<file path="src/rtl/clk_gate_ctrl_pkg.sv">
`default_nettype none
// ============================================================================
// Module      : clk_gating_pkg
// Description : Shared state type and defaults for the clock-gating controller.
// Revision    : 1.0 - initial release
// ============================================================================
package clk_gating_pkg;

    typedef enum logic [1:0] {
        RUN  = 2'd0,
        OFF  = 2'd1,
        WAKE = 2'd2
    } cg_state_t;

    localparam int C_DEFAULT_IDLE_CYCLES = 8;
    localparam int C_DEFAULT_WAKE_CYCLES = 2;

    // One counter serves both phases, so size it for the longer of the two.
    function automatic int cnt_width(input int idle_cycles, input int wake_cycles);
        int max_v;
        max_v = (idle_cycles > wake_cycles) ? idle_cycles : wake_cycles;
        return $clog2(max_v + 1);
    endfunction

endpackage
`default_nettype wire

</file>
<file path="src/rtl/clk_gate_ctrl_if.sv">
`default_nettype none
// ============================================================================
// Module      : clk_gate_ctrl_if
// Description : Activity/wake handshake and gate status bundle.
//               Carries force_on when CLK_GATE_CTRL_FORCE_EN is defined.
// Revision    : 1.0 - initial release
// ============================================================================
interface clk_gate_ctrl_if;

    logic busy;
    logic wake_req;
    logic gate_en;
    logic wake_ack;
    logic gated;
`ifdef CLK_GATE_CTRL_FORCE_EN
    logic force_on;
`endif

`ifdef CLK_GATE_CTRL_FORCE_EN
    modport master (
        output busy,
        output wake_req,
        output force_on,
        input  gate_en,
        input  wake_ack,
        input  gated
    );

    modport slave (
        input  busy,
        input  wake_req,
        input  force_on,
        output gate_en,
        output wake_ack,
        output gated
    );
`else
    modport master (
        output busy,
        output wake_req,
        input  gate_en,
        input  wake_ack,
        input  gated
    );

    modport slave (
        input  busy,
        input  wake_req,
        output gate_en,
        output wake_ack,
        output gated
    );
`endif

endinterface
`default_nettype wire

</file>
<file path="src/rtl/clk_gate_ctrl_cnt.sv">
`default_nettype none
// ============================================================================
// Module      : clk_gate_cnt
// Description : Clearable saturating up-counter with terminal-count compare.
// Revision    : 1.0 - initial release
// ============================================================================
module clk_gate_cnt #(
    parameter int WIDTH = 4
) (
    input  wire logic             clk,
    input  wire logic             rst,
    input  wire logic             clr_i,
    input  wire logic             inc_i,
    input  wire logic [WIDTH-1:0] term_i,
    output logic                  tc_o
);

    logic [WIDTH-1:0] cnt_q;
    logic [WIDTH-1:0] cnt_d;

    always_comb begin
        cnt_d = cnt_q;
        if (clr_i) begin
            cnt_d = '0;
        end else if (inc_i && (cnt_q != '1)) begin
            cnt_d = cnt_q + 1'b1;
        end
    end

    always_ff @(posedge clk) begin
        if (rst) begin
            cnt_q <= '0;
        end else begin
            cnt_q <= cnt_d;
        end
    end

    assign tc_o = (cnt_q == term_i);

endmodule
`default_nettype wire

</file>
<file path="src/rtl/clk_gate_ctrl.sv">
`default_nettype none
// ============================================================================
// Module      : clk_gate_ctrl
// Description : Enable-side controller for the clock-gating cell: gates after
//               an idle run, restores the clock on request and acknowledges.
//               Optional force_on input via CLK_GATE_CTRL_FORCE_EN.
// Revision    : 1.0 - initial release
// ============================================================================
module clk_gate_ctrl
    import clk_gating_pkg::*;
#(
    parameter int IDLE_CYCLES = C_DEFAULT_IDLE_CYCLES,
    parameter int WAKE_CYCLES = C_DEFAULT_WAKE_CYCLES
) (
    input  wire logic       clk,
    input  wire logic       rst,
    clk_gate_ctrl_if.slave  cg
);

    localparam int CNT_W = cnt_width(IDLE_CYCLES, WAKE_CYCLES);
    localparam logic [CNT_W-1:0] C_IDLE_TERM = CNT_W'(IDLE_CYCLES - 1);
    localparam logic [CNT_W-1:0] C_WAKE_TERM = CNT_W'(WAKE_CYCLES - 1);

    if (IDLE_CYCLES < 1) begin : g_bad_idle
        $error("clk_gate_ctrl: IDLE_CYCLES must be at least 1");
    end
    if (WAKE_CYCLES < 1) begin : g_bad_wake
        $error("clk_gate_ctrl: WAKE_CYCLES must be at least 1");
    end

    cg_state_t        state_q;
    cg_state_t        state_d;
    logic             gate_en_q;
    logic             gate_en_d;
    logic             wake_ack_q;
    logic             wake_ack_d;
    logic             gated_q;
    logic             gated_d;

    logic             w_clr;
    logic             w_inc;
    logic [CNT_W-1:0] w_term;
    logic             w_tc;
    logic             w_idle;
    logic             w_force;

`ifdef CLK_GATE_CTRL_FORCE_EN
    assign w_force = cg.force_on;
`else
    assign w_force = 1'b0;
`endif

    assign w_idle = !cg.busy && !cg.wake_req;

    clk_gate_cnt #(
        .WIDTH (CNT_W)
    ) u_cnt (
        .clk    (clk),
        .rst    (rst),
        .clr_i  (w_clr),
        .inc_i  (w_inc),
        .term_i (w_term),
        .tc_o   (w_tc)
    );

    always_ff @(posedge clk) begin
        if (rst) begin
            state_q    <= RUN;
            gate_en_q  <= 1'b1;
            wake_ack_q <= 1'b0;
            gated_q    <= 1'b0;
        end else begin
            state_q    <= state_d;
            gate_en_q  <= gate_en_d;
            wake_ack_q <= wake_ack_d;
            gated_q    <= gated_d;
        end
    end

    // Every state change clears the shared counter so each phase starts at 0.
    always_comb begin
        state_d = state_q;
        w_clr   = 1'b0;
        w_inc   = 1'b0;
        w_term  = C_IDLE_TERM;
        case (state_q)
            RUN: begin
                if (w_force || !w_idle) begin
                    w_clr = 1'b1;
                end else if (w_tc) begin
                    state_d = OFF;
                    w_clr   = 1'b1;
                end else begin
                    w_inc = 1'b1;
                end
            end
            OFF: begin
                if (cg.busy || cg.wake_req || w_force) begin
                    state_d = WAKE;
                    w_clr   = 1'b1;
                end
            end
            WAKE: begin
                w_term = C_WAKE_TERM;
                if (w_tc) begin
                    state_d = RUN;
                    w_clr   = 1'b1;
                end else begin
                    w_inc = 1'b1;
                end
            end
            default: begin
                state_d = RUN;
                w_clr   = 1'b1;
            end
        endcase
    end

    always_comb begin
        gate_en_d  = (state_d != OFF);
        gated_d    = (state_d == OFF);
        wake_ack_d = (state_d == RUN) && cg.wake_req;
    end

    assign cg.gate_en  = gate_en_q;
    assign cg.wake_ack = wake_ack_q;
    assign cg.gated    = gated_q;

endmodule
`default_nettype wire

</file>
<file path="src/flat_wrapper.sv">
// flat-port wrapper written by rule: the top's interface ports become plain ports
module clk_gate_ctrl_flat import clk_gating_pkg::*;
#(
    parameter int IDLE_CYCLES = C_DEFAULT_IDLE_CYCLES,
    parameter int WAKE_CYCLES = C_DEFAULT_WAKE_CYCLES
)
  (clk, rst, cg_busy, cg_wake_req, cg_gate_en, cg_wake_ack, cg_gated);
  clk_gate_ctrl_if cg_i ();
  input  wire logic clk;
  input  wire logic rst;
  input wire logic [$bits(cg_i.busy)-1:0] cg_busy;
  input wire logic [$bits(cg_i.wake_req)-1:0] cg_wake_req;
  output wire logic [$bits(cg_i.gate_en)-1:0] cg_gate_en;
  output wire logic [$bits(cg_i.wake_ack)-1:0] cg_wake_ack;
  output wire logic [$bits(cg_i.gated)-1:0] cg_gated;
  assign cg_i.busy = cg_busy;
  assign cg_i.wake_req = cg_wake_req;
  assign cg_gate_en = cg_i.gate_en;
  assign cg_wake_ack = cg_i.wake_ack;
  assign cg_gated = cg_i.gated;
  clk_gate_ctrl #(.IDLE_CYCLES(IDLE_CYCLES), .WAKE_CYCLES(WAKE_CYCLES)) u_core (.clk(clk), .rst(rst), .cg(cg_i));
endmodule
</file>
<file path="config.mk">
export PLATFORM = asap7
export DESIGN_NAME = clk_gate_ctrl_flat
export DESIGN_NICKNAME = d
export VERILOG_FILES = /design/src/rtl/clk_gate_ctrl_pkg.sv /design/src/rtl/clk_gate_ctrl_if.sv /design/src/rtl/clk_gate_ctrl_cnt.sv /design/src/rtl/clk_gate_ctrl.sv /design/src/flat_wrapper.sv
export SDC_FILE = /design/constraint.sdc
export NUM_CORES = 1
export LEC_CHECK = 0
export BUFFER_PORTS_ARGS = -buffer_cell BUFx2_ASAP7_75t_R
export CAP_MARGIN = 5
export CORE_AREA = 1 1 5.1 5.3
export CORNER = TC
export CTS_BUF_LIST = BUFx4_ASAP7_75t_R
export CTS_CLUSTER_SIZE = 10
export DETAILED_ROUTE_END_ITERATION = 6
export DIE_AREA = 0 0 6.1 6.3
export PLACE_DENSITY_LB_ADDON = 0.08
export SYNTH_ARGS = -nofsm -noshare
export SYNTH_HDL_FRONTEND = slang
export SYNTH_SLANG_ARGS = --single-unit
</file>
<file path="constraint.sdc">
# times in ps, capacitances in fF
create_clock -name clk -period 690 [get_ports clk]
set_clock_uncertainty 5 [all_clocks]
set_input_delay 0 -clock clk [delete_from_list [all_inputs] [get_ports clk]]
set_output_delay 0 -clock clk [all_outputs]
set_load 10 [all_outputs]
</file>
## Word-level counts from Yosys, hierarchy flattened

Cells that the tools add are included.

| operators by class | value |
|---|---|
| add/subtract/negate cells | 1 |
| eq/ne operators | 6 |
| mux-type cells | 13 |
| reductions and logical operators | 9 |

Operator list:

| operator | count |
|---|---|
| $mux 2 | 4 |
| $pmux 2 s3 | 1 |
| $mux 1 | 5 |
| $add 4x1->4 const B | 1 |
| $eq 2x1->1 const B | 2 |
| $eq 4x4->1 | 1 |
| $logic_not 2->1 | 2 |
| $ne 4x4->1 const B | 1 |
| $logic_and 1x1->1 | 3 |
| $mux 3 | 1 |
| $pmux 1 s3 | 1 |
| $eq 2x2->1 const B | 1 |
| $logic_not 1->1 | 2 |
| $ne 2x1->1 const B | 1 |
| $pmux 1 s2 | 1 |
| $reduce_or 2->1 | 1 |
| $logic_or 1x1->1 | 1 |

| storage, ports and cells | value |
|---|---|
| register bits | 9 |
| input bits | 4 |
| output and inout bits | 3 |

## Depth between registers and ports, before layout

Gate-level depths: netlist of run 1.

| depth | value |
|---|---|
| depth after elaboration | 8 |
| depth in mapped cells | 6 |
| gate-level depth less buffers | 5 |

## Cells and area by module

From an unflattened synthesis of run 1, not the netlist that was laid out.

| second synthesis, totals | value |
|---|---|
| cells, all modules | 50 |
| area total of the unflattened synthesis | 6.459 µm² |

Modules (own cells, without submodules):

| module | times used | cells an instance | area each (µm²) | seq. area each (µm²) |
|---|---|---|---|---|
| clk_gate_cnt | 1 | 25 | 3.543 | 1.166 |
| clk_gate_ctrl | 1 | 25 | 2.916 | 1.166 |

## Worst setup path after synthesis of run 1

OpenSTA, ideal clock, no wires.

| timing | value |
|---|---|
| path type | reg2reg |
| start | register u_core.cg.gated (netlist name) |
| end | register u_core.u_cnt.cnt_q[1] |
| setup time | 20.1 ps |
| arrival | 203.3 ps |
| slack | 461.6 ps |
| cell stages (with the launch flop) | 7 |
| path buffers | 1 |
| period minus slack after synthesis | 228.4 ps |
| path through | DFFHQNx1 BUFx12f INVx8 OR4x1 AO32x1 OAI21x1 AND3x2 |

RTL lines:

| item | RTL line | source |
|---|---|---|
| end signal, assigned | clk_gate_ctrl_cnt.sv:34 | `cnt_q <= cnt_d;` |
| end, declared | clk_gate_ctrl_cnt.sv:18 | `logic [WIDTH-1:0] cnt_q;` |

==> results of run 1 <==
[power groups by stage]
stage / clock network [µW] / logic, µW / registers (µW)
finish: 12.5 / 2.32 / 14.0
global route: 13.1 / 2.41 / 14.0
CTS: 12.6 / 2.32 / 14.0
detailed placement: 0 / 2.13 / 14.4
global placement: 0 / 2.15 / 14.4
floorplan: 0 / 1.54 / 14.4
[layout make-up]
class | count | share of cell area [%]
clock buffers | 3 | 3.72
well taps | 30 | 10.6
flip-flops and latches | 8 | 28.3
inverters | 9 | 6.02
multi-input cells | 36 | 43.4
repair buffers | 9 | 7.96
[cell usage in the layout (no fill, tap or decap), types with 2 or more instances in the layout]
cell type  n
OR2x2      2
OR4x1      3
AND3x1     3
BUFx4      3
NAND2x1    6
OAI21x1    2
INVx1      8
AND2x2     3
DFFHQNx1   8
AO32x1     2
AND3x2     2
OR3x1      2
AO21x1     3
OA211x2    2
BUFx2      9
[cell families (layout without fill, tap and decap cells)]
group	Yosys count	in the layout	synth area share [%]
and+or+nand+nor	24	24	33.5
DFF	8	8	35.0
buffers and inverters	10	21	11.4
AOI/OAI and AO/OA	12	12	20.1
[worst max-delay path: stages, from the launching register on]
cell      delay [ps]
DFFHQNx1          94
INVx8             15
OR4x1             43
AO21x1            23
AND3x2            21
OA211x2           38
[cells in the mapped netlist]
cell / number
OR2x2: 2
OA211x2: 2
NAND2x1: 6
AND2x2: 3
AO32x1: 2
OR4x2: 1
NOR2x1: 1
OA21x2: 1
OR3x1: 2
INVx1: 8
OR4x1: 3
AO21x1: 3
AND3x2: 2
AO21x2: 1
INVx8: 1
DFFHQNx1: 8
AND3x1: 3
OR2x4: 1
AOI211x1: 1
BUFx12f: 1
OAI21x1: 2
[final timing paths]
kind                                 startpoint                                 end  slack, ps
max                  u_core.cg.gated$_SDFF_PP0_  u_core.u_cnt.cnt_q[0]$_SDFFE_PP0P_        445
min                                 cg_wake_req       u_core.cg.wake_ack$_SDFF_PP0_        0.7
min reg2reg  u_core.u_cnt.cnt_q[3]$_SDFFE_PP0P_  u_core.u_cnt.cnt_q[3]$_SDFFE_PP0P_         67
max reg2reg          u_core.cg.gated$_SDFF_PP0_  u_core.u_cnt.cnt_q[0]$_SDFFE_PP0P_        445
[sequential cells by signal, summed over array words and instances (netlist names)]
signal              cells
u_core.state_q          1
u_core.cg.gate_en       1
u_core.cg.wake_ack      1
u_core.cg.gated         1
u_core.u_cnt.cnt_q      4
[per-layer routing]
layer | vias to the layer above | track usage, % | wire [µm]
M4 | 7 | 1.49 | 9
M7 | - | 0 | 0
M2 | 255 | 7.81 | 41
M1 | 208 | - | -
M6 | 0 | 0 | 0
M3 | 37 | 5.70 | 47
M5 | 0 | 2.72 | 5
[per-stage QoR]
step	area [µm²]	hold slack [ps]	worst slack, ps	total power (µW)	cells
final	8.24	0.705	445	28.8	95
after global routing	8.24	0.782	441	29.5	95
after global placement	7.71	25.2	445	16.5	89
after floorplan	6.66	5.12	462	15.9	54
after CTS	8.24	0.614	447	28.9	95
after detailed placement	7.71	24.8	442	16.5	89
[repair_timing]
action                     4_1_cts  5_1_grt
hold endpoints to repair         4        0
hold buffers                     3        0
setup endpoints to repair        0        0
==> results.json, run 1 <==
{
  "synth_top_area_share_pct": 35.0,
  "cts_post_setup_buffers_inserted": 0,
  "slew_headroom_pct": 67.2,
  "syn_area_per_cell_um2": 0.123,
  "power_frac_seq_pct": 48.6,
  "drcViolationCount": 0,
  "io_pins": 7,
  "clockBufferDepth": 2,
  "worst-setup-path-type": "reg2reg",
  "multiInputGateArea_um2": 3.57,
  "io_buffer_count": 6,
  "netlist_area_um2": 6.66,
  "grt_max_degree": 10,
  "grt_pass1_wl_um": 166,
  "leakage_uw": 0.00758,
  "p_sw_share_pct": 21.0,
  "startpoint_type": "flop",
  "hold_viol": 0,
  "p_switching_uw": 6.04,
  "yosysTopAreaCell": "DFFHQNx1",
  "cts_resized": 0,
  "viasPerCell": 5.34,
  "synth_warnings": 1,
  "antennaDiodeCount": 0,
  "yosys_register_bits": 8,
  "via_count": 507,
  "yosys.cell_types.count": 21,
  "first_pass_iters": 2,
  "fin_crit_ps": 245,
  "ant_nets": 0,
  "clkPwrFrac_pct": 43.3,
  "path_clk_slew_ps": 13,
  "nets": 71,
  "end_kind": "flop",
  "routabilityCongestion": 0.491,
  "syn_nets": 58,
  "dr.first_iter.drc_count": 7,
  "avgRoutedWirePerCell_um": 1.08,
  "yosys-top-cells-area": "DFFHQNx1 (35%), NAND2x1 (7.9%), INVx1 (5.3%), OR4x1 (4.6%), AND2x2 (3.9%)",
  "floorplan.rows": 15,
  "die_w_um": 6.10,
  "rr_worst_depth": 5,
  "clk_latency_ps": 46,
  "fin_setup_tns_ps": 0,
  "h-tree-depth": 1,
  "cts_buffers": 3,
  "detailed_place_hpwl_um": 77,
  "cts_tree": "built",
  "status": "complete, no violations",
  "synth_cells": 54,
  "utilization_pct": 50.2,
  "drive_above_1_share_pct": 40.0,
  "die_h_um": 6.30,
  "finalSetupViolCount": 0,
  "hold_path_class": "in2reg",
  "coreArea_um2": 16.4,
  "clock_sinks": 8,
  "tightest_slew_ps": 105,
  "vdd_drop_max_mv": 0.833,
  "worst-path-max-fanout": 9,
  "start_util_pct": 40.6,
  "seqCellArea_um2": 2.33,
  "cap_violations": 0,
  "rsz0062_at_grt": "false",
  "root_buffer": "BUFx4",
  "power_density_nw_per_um2": 3500,
  "die-area_um2": 38.4,
  "grt_pass1_vias": 454,
  "critPathRequiredTime_ps": 727,
  "cp.arrival_ps": 282,
  "maxSlewViolCount": 0,
  "holdPathStages": 3,
  "period_share_pct": 35.6,
  "routed_wl_um": 103,
  "fmax_mhz": 4080,
  "fill_cells": 90,
  "grtUsageTotal_pct": 3.54,
  "comb_power_share_pct": 8.1,
  "yosysSeqAreaShare_pct": 35.0,
  "p_int_uw": 22.8,
  "area_growth_pct": 23.6,
  "grt_overflow": 0
}
(Power assumes the default switching activity.)
==> run 2, diff against run 1 <==
==> constraint.sdc (replaced) <==
# times in ps, capacitances in fF
create_clock -name clk -period 220 [get_ports clk]
set_clock_uncertainty 5 [all_clocks]
set_input_delay 0 -clock clk [delete_from_list [all_inputs] [get_ports clk]]
set_output_delay 0 -clock clk [all_outputs]
set_load 10 [all_outputs]
==> run 2 against run 1 <==
  * Final cell count up 11%
  * Power rose to 3.1 times the previous value
  * Setup slack worse by 440 ps
  * Largest power group unchanged
==> results.json, run 2 (same netlist as run 1, synthesis figures left out) <==
{
  "viasPerCell": 5.09,
  "floorplan.rows": 15,
  "via_count": 534,
  "drive_above_1_share_pct": 49.3,
  "grt_pass1_vias": 485,
  "grt_pass1_wl_um": 198,
  "rr_worst_depth": 5,
  "nets": 81,
  "startpoint_type": "flop",
  "use_m4_pct": 1.95,
  "start_util_pct": 40.6,
  "placed_cells": 97,
  "fmax_mhz": 4550,
  "hold_start": "cg_wake_req",
  "status": "complete, no violations",
  "p_int_uw": 71.5,
  "grt_max_degree": 7,
  "io_buffer_count": 6,
  "dr.first_iter.drc_count": 0,
  "m2_usage_pct": 9.56,
  "clkPwrFrac_pct": 43.1,
  "top_register": "u_core.u_cnt.cnt_q",
  "cts_tree": "built",
  "timing.hold.ws_ps": 0.527,
  "clockBufferDepth": 2,
  "hold_path_class": "in2reg",
  "path_clk_slew_ps": 13,
  "drcViolationCount": 0,
  "routed_wl_um": 112,
  "cp.arrival_ps": 251,
  "coreArea_um2": 16.4,
  "avgRoutedWirePerCell_um": 1.07,
  "cap_violations": 0,
  "root_buffer": "BUFx4",
  "holdPathEnd": "u_core.cg.wake_ack$_SDFF_PP0_",
  "die-area_um2": 38.4,
  "grtUsageTotal_pct": 4.06,
  "stdcell_count": 105,
  "fill_cells": 86,
  "power_density_nw_per_um2": 9610,
  "fin_crit_ps": 220,
  "h-tree-depth": 1,
  "detailed_place_hpwl_um": 84.7,
  "worst-path-max-fanout": 4,
  "maxSlewViolCount": 0,
  "cts_buffers": 3,
  "clock_sinks": 8,
  "grt_overflow": 0,
  "slew_headroom_pct": 84.3,
  "first_pass_iters": 1,
  "top_usage_layer": "M2",
  "end_kind": "flop",
  "rsz0062_at_grt": "true",
  "largest_reg_flops": 4,
  "die_h_um": 6.30,
  "comb_power_share_pct": 8.3,
  "cts_resized": 0,
  "area_growth_pct": 41.1,
  "period_share_pct": 100,
  "tightest_slew_ps": 50.3,
  "io_pins": 7,
  "fin_setup_tns_ps": 0,
  "leakage_uw": 0.0106,
  "vdd_drop_max_mv": 3.66,
  "finalSetupViolCount": 0,
  "r2r_setup_slack_ps": 0.03,
  "critPathRequiredTime_ps": 251,
  "routabilityCongestion": 0.480,
  "hold_viol": 0,
  "holdPathStages": 3,
  "antennaDiodeCount": 0,
  "worst-setup-path-type": "reg2reg",
  "die_w_um": 6.10,
  "clk_latency_ps": 46,
  "p_switching_uw": 18.8,
  "use_m3_pct": 7.32,
  "power_frac_seq_pct": 48.6,
  "layout_commonest_cell": "BUFx2",
  "p_sw_share_pct": 20.8,
  "r2r_end": "u_core.u_cnt.cnt_q[1]$_SDFFE_PP0P_",
  "layout_common_cells": "BUFx2 (9), DFFHQNx1 (8), INVx1 (7), BUFx3 (7), NAND2x1 (6)",
  "ant_nets": 0,
  "r2r-start": "u_core.u_cnt.cnt_q[1]$_SDFFE_PP0P_"
}
run 2: cell types whose count changed in the layout (fill, tap and decap cells not counted), sizes merged:
| cell | previous run | this run |
|---|---|---|
| BUF | 12 | 22 |
run 2: cell type report:
type	instances	area (µm²)	share of cell area, %
clock buffer	3	0.306	3.26
inverter	9	0.554	5.89
multi-input combinational	36	3.63	38.6
sequential	8	2.33	24.8
tap	30	0.875	9.30
timing repair buffer	19	1.71	18.1
run 2: how the worst max path moves through the flow:
stage                                        from                                 end  slack [ps]
3_3_place_gp           u_core.cg.gated$_SDFF_PP0_  u_core.u_cnt.cnt_q[1]$_SDFFE_PP0P_          -4
5_1_grt        u_core.u_cnt.cnt_q[1]$_SDFFE_PP0P_  u_core.u_cnt.cnt_q[1]$_SDFFE_PP0P_          -7
4_1_cts        u_core.u_cnt.cnt_q[1]$_SDFFE_PP0P_  u_core.u_cnt.cnt_q[1]$_SDFFE_PP0P_           1
6_report       u_core.u_cnt.cnt_q[1]$_SDFFE_PP0P_  u_core.u_cnt.cnt_q[1]$_SDFFE_PP0P_        0.03
3_5_place_dp           u_core.cg.gated$_SDFF_PP0_  u_core.u_cnt.cnt_q[1]$_SDFFE_PP0P_          -5
2_1_floorplan          u_core.cg.gated$_SDFF_PP0_  u_core.u_cnt.cnt_q[1]$_SDFFE_PP0P_          -7
run 2: critical path, cell delays in order (launching register included):
cell      delay (ps)
DFFHQNx1          60
AND2x2            27
OR4x1             36
AO32x1            38
OAI21x1           15
AND3x2            29
run 2: power by group through the flow:
| stage | registers (µW) | clock network (µW) | logic (µW) |
|---|---|---|---|
| floorplan | 45.1 | 0 | 4.83 |
| global placement | 45.1 | 0 | 6.89 |
| detailed placement | 45.1 | 0 | 6.88 |
| CTS | 43.9 | 39.3 | 7.50 |
| global route | 43.8 | 41.0 | 7.78 |
| finish | 43.9 | 38.9 | 7.53 |
run 2: per-layer routing:
| metal | vias up | wire length [µm] |
|---|---|---|
| M5 | 0 | 3 |
| M4 | 7 | 10 |
| M6 | 0 | 0 |
| M3 | 25 | 51 |
| M1 | 228 | - |
| M7 | - | 0 |
| M2 | 274 | 48 |
run 2: what timing repair did:
| item | 4_1_cts | 5_1_grt |
|---|---|---|
| hold buffers | 3 | 0 |
| setup buffers | 2 | 0 |
| hold endpoints to repair | 5 | 0 |
| pin swaps | 1 | 0 |
| setup endpoints to repair | 2 | 2 |
run 2: stage by stage:
step | setup slack (ps) | area, µm² | power [µW] | utilization, %
after CTS | 1.06 | 9.40 | 90.7 | 57.3
after global placement | -4.23 | 8.70 | 52.0 | 53.1
after global routing | -6.93 | 9.40 | 92.6 | 57.3
final | 0.0329 | 9.40 | 90.3 | 57.3
after floorplan | -6.82 | 6.75 | 49.9 | -
after detailed placement | -5.10 | 8.70 | 52.0 | 53.1
==> run 3, diff against run 2 <==
--- a/config.mk
+++ b/config.mk
@@ -14,6 +14,7 @@
 export DETAILED_ROUTE_END_ITERATION = 6
 export DIE_AREA = 0 0 6.1 6.3
 export PLACE_DENSITY_LB_ADDON = 0.08
+export SETUP_SLACK_MARGIN = 10.0
 export SYNTH_ARGS = -nofsm -noshare
 export SYNTH_HDL_FRONTEND = slang
 export SYNTH_SLANG_ARGS = --single-unit
==> constraint.sdc (replaced) <==
# times in ps, capacitances in fF
create_clock -name clk -period 190 [get_ports clk]
set_clock_uncertainty 5 [all_clocks]
set_input_delay 0 -clock clk [delete_from_list [all_inputs] [get_ports clk]]
set_output_delay 0 -clock clk [all_outputs]
set_load 10 [all_outputs]
==> run 3 against run 2 <==
  * Routed wire length up 16%
  * Register-to-register slack worse by 35 ps
  * Critical path depth is 1 higher
  * Sequential share of layout area fell by 2.6 points
  * Setup slack worse by 35 ps
  * Clock power is 17% higher
  * Count of clock-buffer cells in the layout is the same
  * Highest routed layer unchanged
  * The flow now finishes with violations (negative setup slack)
  * Utilization grew 6.8 points
  * Flip-flop and latch count is the same
  * First-iteration DRC count increased by 8
  * Fmax fell by 2.2%
==> results.json, run 3 (same netlist as run 1, synthesis figures left out) <==
{
  "status": "complete, but fails checks",
  "violations": "negative setup slack",
  "vdd_drop_max_mv": 3.07,
  "top_register": "u_core.u_cnt.cnt_q",
  "place_ws_ps": -40.8,
  "utilization_pct": 64.1,
  "slew_headroom_pct": 84.3,
  "via_count": 579,
  "grtUsageTotal_pct": 4.93,
  "p_switching_uw": 22.6,
  "start_util_pct": 40.6,
  "path_clk_slew_ps": 13,
  "io_buffer_count": 6,
  "cts_tree": "built",
  "io_pins": 7,
  "power_frac_seq_pct": 47.8,
  "grt_overflow": 0,
  "grt_max_degree": 7,
  "root_buffer": "BUFx4",
  "worst-path-max-fanout": 5,
  "p_sw_share_pct": 21.3,
  "use_m4_pct": 2.29,
  "avgRoutedWirePerCell_um": 1.15,
  "crit_buf_inv": 2,
  "maxSlewViolCount": 0,
  "end_kind": "flop",
  "top_usage_layer": "M2",
  "p_int_uw": 83.7,
  "m2_usage_pct": 10.7,
  "crit_chain": "BUFx6f, INVx11, OR4x1, AO21x1, AND3x4, OA211x2",
  "nets": 89,
  "cp.arrival_ps": 262,
  "h-tree-depth": 1,
  "hold_viol": 0,
  "hold_path_class": "in2reg",
  "period_share_pct": 118,
  "cp_slowest_stage_delay_ps": 53,
  "die_h_um": 6.30,
  "cp_top_family": "simple AND/OR/NAND/NOR gates",
  "comb_power_share_pct": 9.5,
  "cap_violations": 0,
  "grt_pass1_wl_um": 234,
  "critPathRequiredTime_ps": 227,
  "first_pass_iters": 2,
  "viasPerCell": 5.12,
  "power_density_nw_per_um2": 10100,
  "fmax_mhz": 4450,
  "startpoint_type": "flop",
  "rsz0062_at_grt": "true",
  "clkPwrFrac_pct": 42.7,
  "area_growth_pct": 57.8,
  "fin_ws_ps": -35.0,
  "largest_reg_flops": 4,
  "tightest_slew_ps": 50.2,
  "detailed_place_hpwl_um": 86.9,
  "dr.first_iter.drc_count": 8,
  "floorplan.rows": 15,
  "slowest_stage": "DFFHQNx1",
  "clockBufferDepth": 2,
  "grt_pass1_vias": 558,
  "ant_nets": 0,
  "coreArea_um2": 16.4,
  "leakage_uw": 0.0131,
  "routabilityCongestion": 0.485,
  "routed_wl_um": 130,
  "cts_buffers": 3,
  "timing.hold.ws_ps": 3.32,
  "layout_common_cells": "BUFx3 (12), BUFx2 (9), DFFHQNx1 (8), INVx1 (7), BUFx6f (6)",
  "worst-setup-path-type": "reg2reg",
  "fill_cells": 85,
  "clock_sinks": 8,
  "layout_commonest_cell": "BUFx3",
  "finalSetupViolCount": 8,
  "fin_setup_tns_ps": -159,
  "die_w_um": 6.10,
  "fin_crit_ps": 225,
  "drcViolationCount": 0,
  "die-area_um2": 38.4,
  "antennaDiodeCount": 0,
  "drive_above_1_share_pct": 55.4,
  "use_m3_pct": 8.71,
  "clk_latency_ps": 46
}
==> run 3: cell types whose count changed in the layout (fill, tap and decap cells not counted), sizes merged <==
| cell | previous run | this run |
|---|---|---|
| BUF | 22 | 30 |
==> run 3: worst register-to-register path, delay by kind of cell (launching register included) <==
kind	cells	stage delay (ps)
buffers and inverters	2	32
and+or+nand+nor	2	70
DFF	1	53
AOI/OAI and AO/OA	2	61
==> run 3: layout make-up <==
cell class                      instances  area [µm²]  share of cell area, %
Timing Repair Buffer                   27        2.58                   24.5
Inverter                                9       0.569                   5.41
Sequential cell                         8        2.33                   22.2
Clock buffer                            3       0.306                   2.91
Multi-Input combinational cell         36        3.85                   36.6
Tap cell                               30       0.875                   8.32
==> run 3: path summary, 6_finish.rpt <==
check                                     from                                  to  slack, ps  depth (start not counted)
setup / recovery    u_core.cg.gated$_SDFF_PP0_  u_core.u_cnt.cnt_q[0]$_SDFFE_PP0P_        -35                          6
hold / removal                         cg_busy          u_core.cg.gated$_SDFF_PP0_          3                          4
setup reg to reg    u_core.cg.gated$_SDFF_PP0_  u_core.u_cnt.cnt_q[0]$_SDFFE_PP0P_        -35                          6
hold reg to reg   u_core.state_q[1]$_SDFF_PP0_       u_core.cg.wake_ack$_SDFF_PP0_         82                          2
==> run 3: power groups by stage <==
stage                     Clock, µW  Combinational, µW  Sequential (µW)
after global placement            0               8.20             52.2
after floorplan                   0               5.63             52.2
final                          45.4               10.1             50.8
after CTS                      45.9               9.95             50.8
after global routing           48.2               10.5             50.8
after detailed placement          0               8.15             52.2
==> run 3: metal layers <==
layer  vias up  wire, µm
M7           -         0
M6           0         0
M5           0         5
M4           9        11
M3          29        59
M2         297        53
M1         244         -
==> run 3: what timing repair did <==
| action | CTS | global route |
|---|---|---|
| endpoints found under the setup margin | 8 | 8 |
| hold endpoints to repair | 1 | 0 |
| gates resized for setup | 6 | 4 |
| pin swaps | 8 | 3 |
| hold buffers | 4 | 0 |
| setup buffers | 4 | 2 |
==> run 3: metrics by stage <==
stage | cell area (µm²) | instances | total power, µW
after floorplan | 6.81 | 54 | 57.8
final | 10.5 | 113 | 106
after detailed placement | 9.05 | 101 | 60.4
after CTS | 10.2 | 111 | 107
after global routing | 10.5 | 113 | 109
after global placement | 9.05 | 101 | 60.4
